$ cat src/rtl/instr_issue_queue.sv
`default_nettype none
// ============================================================================
// Module   : instr_issue_queue
// Purpose  : FIFO-buffered instruction issue with compute-hold NOP bubbles and
//            HALT parking. Optional macro ISSUE_COUNTER_EN adds issue_count.
// Revision : 1.0 - initial release
// ============================================================================
module instr_issue_queue #(
  parameter int DEPTH        = 8,
  parameter int INSTR_W      = 64,
  parameter int COMPUTE_HOLD = 16
) (
  input  logic                       clk,
  input  logic                       rst,
  input  logic                       host_valid,
  input  logic [INSTR_W-1:0]         host_instr,
  output logic                       host_ready,
  input  logic                       resume,
  output logic [INSTR_W-1:0]         instruction,
  output logic [$clog2(DEPTH):0]     fill_count,
  output logic                       halted,
  output logic                       busy
`ifdef ISSUE_COUNTER_EN
  ,
  output logic [15:0]                issue_count
`endif
);

  localparam int c_AW = $clog2(DEPTH);
  localparam int c_CW = $clog2(DEPTH) + 1;
  localparam int c_HW = $clog2(COMPUTE_HOLD + 1);

  localparam logic [1:0] c_RUN  = 2'd0;
  localparam logic [1:0] c_HOLD = 2'd1;
  localparam logic [1:0] c_HALT = 2'd2;

  logic [INSTR_W-1:0] r_mem [DEPTH];
  logic [c_AW-1:0]    r_wr_ptr;
  logic [c_AW-1:0]    r_rd_ptr;
  logic [c_CW-1:0]    r_count;
  logic [1:0]         r_state;
  logic [c_HW-1:0]    r_hold_cnt;
  logic [INSTR_W-1:0] r_instr;

  logic               w_full;
  logic               w_push;
  logic               w_pop;
  logic [INSTR_W-1:0] w_head;
  logic [4:0]         w_opcode;

  // Full blocks writes even when a pop happens in the same cycle.
  assign w_full   = (r_count == c_CW'(DEPTH));
  assign w_push   = host_valid && !w_full;
  assign w_pop    = (r_state == c_RUN) && (r_count != '0);
  assign w_head   = r_mem[r_rd_ptr];
  assign w_opcode = w_head[4:0];

  assign host_ready  = !w_full;
  assign instruction = r_instr;
  assign fill_count  = r_count;
  assign halted      = (r_state == c_HALT);
  assign busy        = (r_state == c_HOLD) || (r_count != '0);

  always_ff @(posedge clk) begin
    if (w_push) begin
      r_mem[r_wr_ptr] <= host_instr;
    end
  end

  always_ff @(posedge clk or posedge rst) begin
    if (rst) begin
      r_wr_ptr   <= '0;
      r_rd_ptr   <= '0;
      r_count    <= '0;
      r_state    <= c_RUN;
      r_hold_cnt <= '0;
      r_instr    <= '0;
    end else begin
      if (w_push) begin
        r_wr_ptr <= r_wr_ptr + c_AW'(1);
      end
      if (w_pop) begin
        r_rd_ptr <= r_rd_ptr + c_AW'(1);
      end
      case ({w_push, w_pop})
        2'b10:   r_count <= r_count + c_CW'(1);
        2'b01:   r_count <= r_count - c_CW'(1);
        default: r_count <= r_count;
      endcase

      // A popped word is shown for exactly one cycle; every other cycle is NOP.
      r_instr <= w_pop ? w_head : '0;

      case (r_state)
        c_RUN: begin
          if (w_pop) begin
            if ((w_opcode == 5'b00001) || (w_opcode == 5'b00010)) begin
              r_state    <= c_HOLD;
              r_hold_cnt <= c_HW'(COMPUTE_HOLD);
            end else if (w_opcode == 5'b11111) begin
              r_state <= c_HALT;
            end
          end
        end
        c_HOLD: begin
          r_hold_cnt <= r_hold_cnt - c_HW'(1);
          if (r_hold_cnt == c_HW'(1)) begin
            r_state <= c_RUN;
          end
        end
        c_HALT: begin
          if (resume) begin
            r_state <= c_RUN;
          end
        end
        default: r_state <= c_RUN;
      endcase
    end
  end

`ifdef ISSUE_COUNTER_EN
  logic [15:0] r_issue_count;

  always_ff @(posedge clk or posedge rst) begin
    if (rst) begin
      r_issue_count <= '0;
    end else if (w_pop && (w_opcode != 5'b00000)) begin
      r_issue_count <= r_issue_count + 16'd1;
    end
  end

  assign issue_count = r_issue_count;
`endif

endmodule
`default_nettype wire
$ cat config.mk
export PLATFORM = asap7
export DESIGN_NAME = instr_issue_queue
export DESIGN_NICKNAME = d
export VERILOG_FILES = /design/src/rtl/instr_issue_queue.sv
export SDC_FILE = /design/constraint.sdc
export NUM_CORES = 1
export LEC_CHECK = 0
export BUFFER_PORTS_ARGS = -buffer_cell BUFx4_ASAP7_75t_R
export CAP_MARGIN = 10
export CORE_AREA = 2 2 27.5 27.7
export CORNER = TC
export CTS_CLUSTER_DIAMETER = 30
export DETAILED_ROUTE_END_ITERATION = 12
export DIE_AREA = 0 0 29.5 29.7
export PLACE_DENSITY = 0.78
export SYNTH_ARGS = -nofsm -noshare
export SYNTH_HDL_FRONTEND = slang
export SYNTH_SLANG_ARGS = --single-unit
$ cat constraint.sdc
# times in ps, capacitances in fF
create_clock -name clk -period 800 [get_ports clk]
set_clock_uncertainty 10 [all_clocks]
set_input_delay 40 -clock clk [delete_from_list [all_inputs] [get_ports clk]]
set_output_delay 40 -clock clk [all_outputs]
set_load 5 [all_outputs]
==> flow_summary.toml, run 1 <==
[setup_path]
cp-start-kind = "flip-flop"
worstPathRequired_ps = 866
end_kind = "flip-flop"
path_max_fanout = 165
cp_cell_sequence = "BUFx3, BUFx10, NAND2x1, OA211x2, OR3x1, AND3x1"
worstSetupPathType = "flip-flop to flip-flop"
cpPeakStageDelay_ps = 72
critPathArrivalTime_ps = 563
crit_buf_inv = 2
path_delay_family = "buffers and inverters"
slowest_stage = "BUFx10"

[synthesis]
seq_area_frac_synth_pct = 46.7
yosysWarnings = 1
avgSynthCellArea_sq_um = 0.131
synth_top_cell_by_area = "DFFHQNx1"
ys.flop_type = "DFFHQNx1"
yosysUniqueCellTypes = 36
synth_top_cell_area_share_pct = 38.7
async_flop_share_pct = 13.7
syn_inst = 2940
synth_seq_cells = 593
synth_area_sq_um = 386
synth_area_leaders = "DFFHQNx1 (39%), AO21x1 (12%), NOR2x1 (12%), DFFASRHQNx1 (8.0%), OA211x2 (7.3%)"

[global_routing]
use_m3_pct = 21.2
grt_pass1_vias = 23600
globalRoutem4Util_pct = 1.38
globalRouteTotalUtil_pct = 9.84
busiest_layer = "M2"
grt_max_degree = 166
grt-ovfl-total = 0
use_m2_pct = 23.4
grt_pass1_wl_microns = 11700

[clocking]
cts_tree = "built"
cts_setup_buffers = 0
clk_pin_slew_ps = 19
clockBufferDepth = 3
cts_sinks = 593
numCtsBuffers = 31
clk-insertion-delay-late_ps = 104
htreeDepth = 1
root_buffer = "BUFx8"

[detailed_routing]
vias_per_cell = 7.27
drtAntennaViolNets = 0
first_pass_iters = 4
wl_microns = 7380
vias = 25400
route.detailed.drc = 0
wl_per_cell_microns = 2.11
drt_iter0_drc = 660

[layout]
num_antenna_cells = 0
area_delta_synth_final_pct = 8.92
final_common_cell = "AO21x1"
layout_common_cells = "AO21x1 (534), NOR2x1 (521), DFFHQNx1 (512)"
fin_nets = 3308
stdcell_area_sq_um = 420
layout-drive-gt1-share_pct = 23.3

[place]
place_congestion = 0.541
dp_hpwl_microns = 4060
place_area_sq_um = 389
port_buffers = 138

[min_path]
hp-class = "primary input to flip-flop"

[die]
dieArea_sq_um = 876
io_pins = 139
core-area_sq_um = 646
die_y_microns = 29.7
start_util_pct = 59.7
rows = 94
fp.dieW_microns = 29.5

[sta]
hold_viol = 0
max_slew_margin_pct = -16.7
finalCritPeriodShare_pct = 62.2
rsz0062_at_grt = "no"
setup_viol = 0
clock.fmax_ghz = 2.01
period_minus_slack_ps = 497
maxSlewViolCount = 103
fin_tns_setup_ps = 0
whs_ps = 2.99
worstMarginPinSlew_ps = 373

[power_and_ir_drop]
powerDensity_mw_per_mm2 = 11800
leakagePower_uw = 0.320
max-vdd-ir-drop_uv = 4790

[outcome]
violations = "slew limit"
run_status = "complete, but fails checks"

[flow_run]
maxCapViolations = 0
==> state kept, by name (all words and copies together), names as in the netlist <==
name and flops:
r_mem 512, instruction 64, r_hold_cnt 5, fill_count 4, r_rd_ptr 3, r_wr_ptr 3
r_state 2
==> layout make-up <==
type	instances	area (sq um)
clock buffers	46	12.1
clock inverters	11	0.991
fillers	3325	225
inverters	318	14.0
multi-input cells	1810	168
flip-flops and latches	593	180
well taps	236	6.88
tie cells	81	3.54
repair buffers	405	34.9
==> timing repair <==
| item | CTS | global route |
|---|---|---|
| hold buffers | 240 | 3 |
| endpoints found under the hold margin | 553 | 10 |
| setup endpoints to repair | 0 | 0 |
| resized for setup | 0 | 0 |
==> power by group <==
group / switching, uW / total [uW] / internal [uW]
clock: 304 / 625 / 321
combinational: 1070 / 2300 / 1230
sequential: 341 / 2050 / 1700
==> cells by family after synthesis <==
group,synth area share [%]
AND/OR/NAND/NOR,22.9
AO/OA/AOI/OAI,20.1
XOR/XNOR,0.461
buffers and inverters,9.86
other,0.0113
flip-flops,46.7
==> tightest hold or removal path, stage by stage <==
cell    delay [ps]
BUFx2           16
BUFx4           24
BUFx2           26
AO21x1          24
==> cells in the mapped netlist (3+ instances only) <==
master,count
AO21x1,534
NOR2x1,521
DFFHQNx1,512
INVx1,315
NAND2x1,245
OA211x2,241
OR3x1,124
BUFx2,86
DFFASRHQNx1,81
BUFx3,71
AND3x1,66
AND2x2,28
BUFx6f,28
BUFx12f,25
XNOR2x2,10
AND4x1,9
BUFx4f,8
AOI21x1,4
OAI22x1,4
OR2x2,4
AOI211x1,3
NAND2x2,3
==> final timing paths <==
kind,end,from,slack [ps],cells after the start
max,instruction[45]$_DFF_PP0_,r_rd_ptr[0]$_DFFE_PP0P_,303,6
min,r_mem[7][19]$_DFFE_PP_,host_instr[19],3,4
max reg2reg,instruction[45]$_DFF_PP0_,r_rd_ptr[0]$_DFFE_PP0P_,303,6
min reg2reg,r_hold_cnt[1]$_DFFE_PP0P_,r_hold_cnt[1]$_DFFE_PP0P_,56,1
max in group asynchronous,instruction[52]$_DFF_PP0_,rst,628,6
min in group asynchronous,instruction[26]$_DFF_PP0_,rst,12,5
==> through the flow <==
| stage | cells | worst slack (ps) | util (%) | power (uW) |
|---|---|---|---|---|
| after floorplan | 3020 | 494 | - | 4070 |
| after detailed placement | 3200 | 353 | 60.3 | 4280 |
| after global placement | 3200 | 359 | 60.3 | 4240 |
| after CTS | 3497 | 332 | 65.0 | 4950 |
| after global routing | 3500 | 298 | 65.1 | 5130 |
| final | 3500 | 303 | 65.1 | 4970 |
==> per-layer routing <==
metal	vias to the layer above	wire, microns
M2	13900	2770
M4	140	702
M5	4	158
M6	0	0
M3	1328	3750
M1	10100	-
M7	-	0
Note: power is estimated with default switching activity, not from simulation.
==> run 2: changes to the inputs <==
==> constraint.sdc (replaced) <==
# times in ps, capacitances in fF
create_clock -name clk -period 470 [get_ports clk]
set_clock_uncertainty 10 [all_clocks]
set_input_delay 23.5 -clock clk [delete_from_list [all_inputs] [get_ports clk]]
set_output_delay 23.5 -clock clk [all_outputs]
set_load 5 [all_outputs]
==> run 2 against run 1 <==
The flow now finishes without violations; non-clock buffer count grew 102; first-iteration DRC count shrank 7.1%; sequential power grew 71%; combinational power grew 71%; largest power group unchanged; utilization grew 1.4 points; critical path depth is the same.
==> flow_summary.toml, run 2 (synthesis gave the netlist of run 1 again) <==
[power_and_ir_drop]
p_comb_share_pct = 46.2
switching_share_pct = 34.5
max-vdd-ir-drop_uv = 6090
pwr-share-clk_pct = 12.8
p_switching_uw = 2940
internal_power_uw = 5580
sequentialPowerShare_pct = 41.0
powerDensity_mw_per_mm2 = 19800
leakagePower_uw = 0.332

[sta]
max_slew_margin_pct = 9.60
hold_viol = 0
setup_viol = 0
rsz0062_at_grt = "no"
finalCritPeriodShare_pct = 91.0
maxSlewViolCount = 0
worstMarginPinSlew_ps = 289
fin_tns_setup_ps = 0
whs_ps = 3.83
clock.fmax_ghz = 2.34
period_minus_slack_ps = 428

[layout]
layout-drive-gt1-share_pct = 25.6
num_antenna_cells = 0
fin_nets = 3410
area_delta_synth_final_pct = 11.3
final.fill_count = 3146
post-route-util_pct = 66.5
final_cells = 3602
seqCellArea_sq_um = 180
largest_register_ffs = 512
final_common_cell = "AO21x1"
stdcell_area_sq_um = 429
top_register = "r_mem"
multi_input_area_sq_um = 168
layout_common_cells = "AO21x1 (534), NOR2x1 (521), DFFHQNx1 (512)"

[detailed_routing]
drt_iter0_drc = 613
drtAntennaViolNets = 0
first_pass_iters = 5
vias = 25900
wl_per_cell_microns = 2.13
route.detailed.drc = 0
vias_per_cell = 7.20
wl_microns = 7670

[setup_path]
worstSetupPathType = "flip-flop to flip-flop"
critPathArrivalTime_ps = 496
cp-start-kind = "flip-flop"
end_kind = "flip-flop"
worstPathRequired_ps = 539
path_max_fanout = 88

[die]
core-area_sq_um = 646
rows = 94
die_y_microns = 29.7
dieArea_sq_um = 876
start_util_pct = 59.7
io_pins = 139
fp.dieW_microns = 29.5

[global_routing]
grt_pass1_vias = 24500
grt-ovfl-total = 0
grt_pass1_wl_microns = 12100
grt_max_degree = 120
globalRouteTotalUtil_pct = 10.2

[clocking]
clockBufferDepth = 3
cts-resized-gates = 0
root_buffer = "BUFx8"
cts_sinks = 593
clk_pin_slew_ps = 20
cts_setup_buffers = 0
cts_tree = "built"
numCtsBuffers = 31
clk-insertion-delay-late_ps = 104
cts_hold_buf = 316
htreeDepth = 1

[place]
place_congestion = 0.547
dp_cells = 3225
port_buffers = 138
place_area_sq_um = 392
dp_hpwl_microns = 4300

[flow_run]
maxCapViolations = 0

[min_path]
hp-class = "primary input to flip-flop"

[outcome]
run_status = "complete, no violations"
-- run 2: final cells by class --
| cell class | count | area share (%) |
|---|---|---|
| tie | 81 | 0.825 |
| clock inverter | 7 | 0.190 |
| multi-input combinational | 1810 | 39.0 |
| sequential | 593 | 41.9 |
| inverter | 318 | 3.27 |
| tap | 236 | 1.60 |
| timing repair buffer | 507 | 10.2 |
| clock buffer | 50 | 3.00 |
-- run 2: routing by layer --
layer / track usage [%] / routed length, microns
M6: 0 / 0
M7: 0 / 0
M2: 24.2 / 2840
M5: 1.62 / 164
M4: 1.55 / 796
M3: 21.9 / 3870
-- run 2: power by group through the flow --
stage | combinational, uW | clock (uW) | sequential [uW]
4_1_cts | 3910 | 1090 | 3500
6_report | 3940 | 1090 | 3500
3_5_place_dp | 3760 | 0 | 3550
5_1_grt | 4120 | 1130 | 3540
2_1_floorplan | 3470 | 0 | 3470
3_3_place_gp | 3710 | 0 | 3540
-- run 2: worst paths after layout --
path	from	end	slack, ps	cells past startpoint
worst max-delay path	r_rd_ptr[0]$_DFFE_PP0P_	instruction[38]$_DFF_PP0_	42	6
worst min-delay path	host_instr[9]	r_mem[0][9]$_DFFE_PP_	4	5
worst max register to register	r_rd_ptr[0]$_DFFE_PP0P_	instruction[38]$_DFF_PP0_	42	6
worst min register to register	r_hold_cnt[1]$_DFFE_PP0P_	r_hold_cnt[1]$_DFFE_PP0P_	56	1
max in group asynchronous	rst	instruction[5]$_DFF_PP0_	381	6
min in group asynchronous	rst	r_rd_ptr[0]$_DFFE_PP0P_	6	6
-- run 2: metrics by stage --
step                      power [uW]  setup slack [ps]
after floorplan                 6930               164
after global placement          7250              85.6
after detailed placement        7310              79.1
after CTS                       8510              59.8
after global routing            8790              38.5
final                           8520              42.3
-- run 2: worst max-delay path: stages (launching register included) --
cell and delay, ps:
DFFASRHQNx1 99, BUFx10 55, BUFx6f 66, NAND2x1 38, OA211x2 33, OR3x1 17, AND3x1 25
==> run 3: changes to the inputs <==
--- a/config.mk
+++ b/config.mk
@@ -7,12 +7,13 @@
 export LEC_CHECK = 0
 export BUFFER_PORTS_ARGS = -buffer_cell BUFx4_ASAP7_75t_R
 export CAP_MARGIN = 10
-export CORE_AREA = 2 2 27.5 27.7
+export CORE_AREA = 2 2 29.1 29.3
 export CORNER = TC
 export CTS_CLUSTER_DIAMETER = 30
 export DETAILED_ROUTE_END_ITERATION = 12
-export DIE_AREA = 0 0 29.5 29.7
-export PLACE_DENSITY = 0.78
+export DIE_AREA = 0 0 31.1 31.3
+export PLACE_DENSITY = 0.7
+export SLEW_MARGIN = 20
 export SYNTH_ARGS = -nofsm -noshare
 export SYNTH_HDL_FRONTEND = slang
 export SYNTH_SLANG_ARGS = --single-unit
==> run 3 against run 2 <==
Maximum frequency down 6.3%; critical path depth is the same; design area fell by 0.92%; critical path type unchanged; sequential cell count unchanged; utilization is 8.2 points lower; total power rose by 0.60%; the run now ends with slew limit unresolved.
==> flow_summary.toml, run 3 (synthesis gave the netlist of run 1 again) <==
[outcome]
run_status = "complete, but fails checks"
violations = "slew limit"

[setup_path]
critPathArrivalTime_ps = 515
r2r_slack_ps = 14
crit_start = "r_rd_ptr[0]$_DFFE_PP0P_"
end_kind = "flip-flop"
worstSetupPathType = "flip-flop to flip-flop"
cp-start-kind = "flip-flop"
reg2reg_from = "r_rd_ptr[0]$_DFFE_PP0P_"
worstRegToRegCells = 6
path_max_fanout = 128
worstPathRequired_ps = 529

[detailed_routing]
vias = 25600
wl_m2_microns = 3070
route.m4.wl_microns = 689
wl_per_cell_microns = 2.19
route.detailed.drc = 0
top_layer_used = "M5"
drt_iter0_drc = 603
route.m3.wl_microns = 3860
vias_per_cell = 7.19
wl_microns = 7770
first_pass_iters = 4
drtAntennaViolNets = 0

[clocking]
cts_sinks = 593
cts_tree = "built"
clockBufferDepth = 3
root_buffer = "BUFx8"
clk_pin_slew_ps = 17
numCtsBuffers = 34
cts-resized-gates = 0
htreeDepth = 2
clk-insertion-delay-late_ps = 93

[sta]
finalCritPeriodShare_pct = 97.1
worstMarginPinSlew_ps = 347
rsz0062_at_grt = "no"
clock.fmax_ghz = 2.19
maxSlewViolCount = 47
max_slew_margin_pct = -8.37
fin_tns_setup_ps = 0
period_minus_slack_ps = 456
hold_viol = 0
setup_viol = 0

[place]
dp_hpwl_microns = 4350
place_congestion = 0.537
place_area_sq_um = 392
port_buffers = 138

[layout]
final.fill_count = 3630
layout_common_cells = "AO21x1 (534), NOR2x1 (521), DFFHQNx1 (512)"
layout-drive-gt1-share_pct = 24.2
area_delta_synth_final_pct = 10.3
largest_register_ffs = 512
final_common_cell = "AO21x1"
stdcell_area_sq_um = 425
num_antenna_cells = 0
fin_nets = 3345
top_register = "r_mem"

[die]
start_util_pct = 52.9
die_y_microns = 31.3
core-area_sq_um = 729
fp.dieW_microns = 31.1
dieArea_sq_um = 973
rows = 100
io_pins = 139

[min_path]
whs_path_depth = 5
worstHoldStart = "host_valid"
hp-class = "primary input to flip-flop"

[global_routing]
globalRouteTotalUtil_pct = 9.37
grt_pass1_vias = 23600
grt_pass1_wl_microns = 12100
grt_max_degree = 129
grt-ovfl-total = 0

[power_and_ir_drop]
max-vdd-ir-drop_uv = 6710
leakagePower_uw = 0.327
powerDensity_mw_per_mm2 = 20200

[flow_run]
maxCapViolations = 0
-- run 3: power by group --
group	total [uW]	leakage (uW)	switching (uW)	internal [uW]
sequential	3490	0.131	580	2910
clock	1150	0.0222	532	618
combinational	3940	0.174	1840	2100
-- run 3: cell type report --
type | instances | area (sq um) | area share, %
Tap cell | 251 | 7.32 | 1.72
Clock buffer | 53 | 13.7 | 3.22
Tie cell | 81 | 3.54 | 0.833
Sequential cell | 593 | 180 | 42.3
Multi-Input combinational cell | 1810 | 168 | 39.4
Clock inverter | 9 | 0.889 | 0.209
Inverter | 318 | 14.0 | 3.30
Timing Repair Buffer | 439 | 38.3 | 9.01
-- run 3: repair_timing --
action,4_1_cts,5_1_grt
hold endpoints to repair,569,1
setup buffers,0,0
hold buffers,263,1
-- run 3: per-layer routing --
layer  track usage (%)  vias up
M1                   -    10200
M2                22.4    14000
M3                19.9     1288
M4                1.67      142
M5                1.35        0
M6                   0        0
M7                   0        -
-- run 3: stage by stage --
step / power (uW) / hold slack [ps] / util [%] / setup WS [ps] / instances
finish: 8570 / 7.62 / 58.4 / 13.5 / 3554
global route: 8850 / 2.14 / 58.4 / 65.2 / 3554
CTS: 8570 / 0.469 / 58.3 / 95.2 / 3553
detailed placement: 7310 / 53.1 / 53.7 / 119 / 3228
global placement: 7260 / 53.2 / 53.7 / 120 / 3228
floorplan: 6930 / 21.7 / - / 164 / 3020
-- run 3: critical path, cell delays in order (launching register included) --
cell and delay, ps:
DFFASRHQNx1 75, BUFx6f 43, BUFx10 48, NAND2x1 59, OA211x2 36, OR3x1 19
AND3x1 25
-- run 3: final timing paths --
check,end
max,instruction[36]$_DFF_PP0_
min,fill_count[0]$_DFFE_PP0P_
max reg2reg,instruction[36]$_DFF_PP0_
min reg2reg,r_hold_cnt[1]$_DFFE_PP0P_
max in group asynchronous,instruction[55]$_DFF_PP0_
min in group asynchronous,instruction[13]$_DFF_PP0_
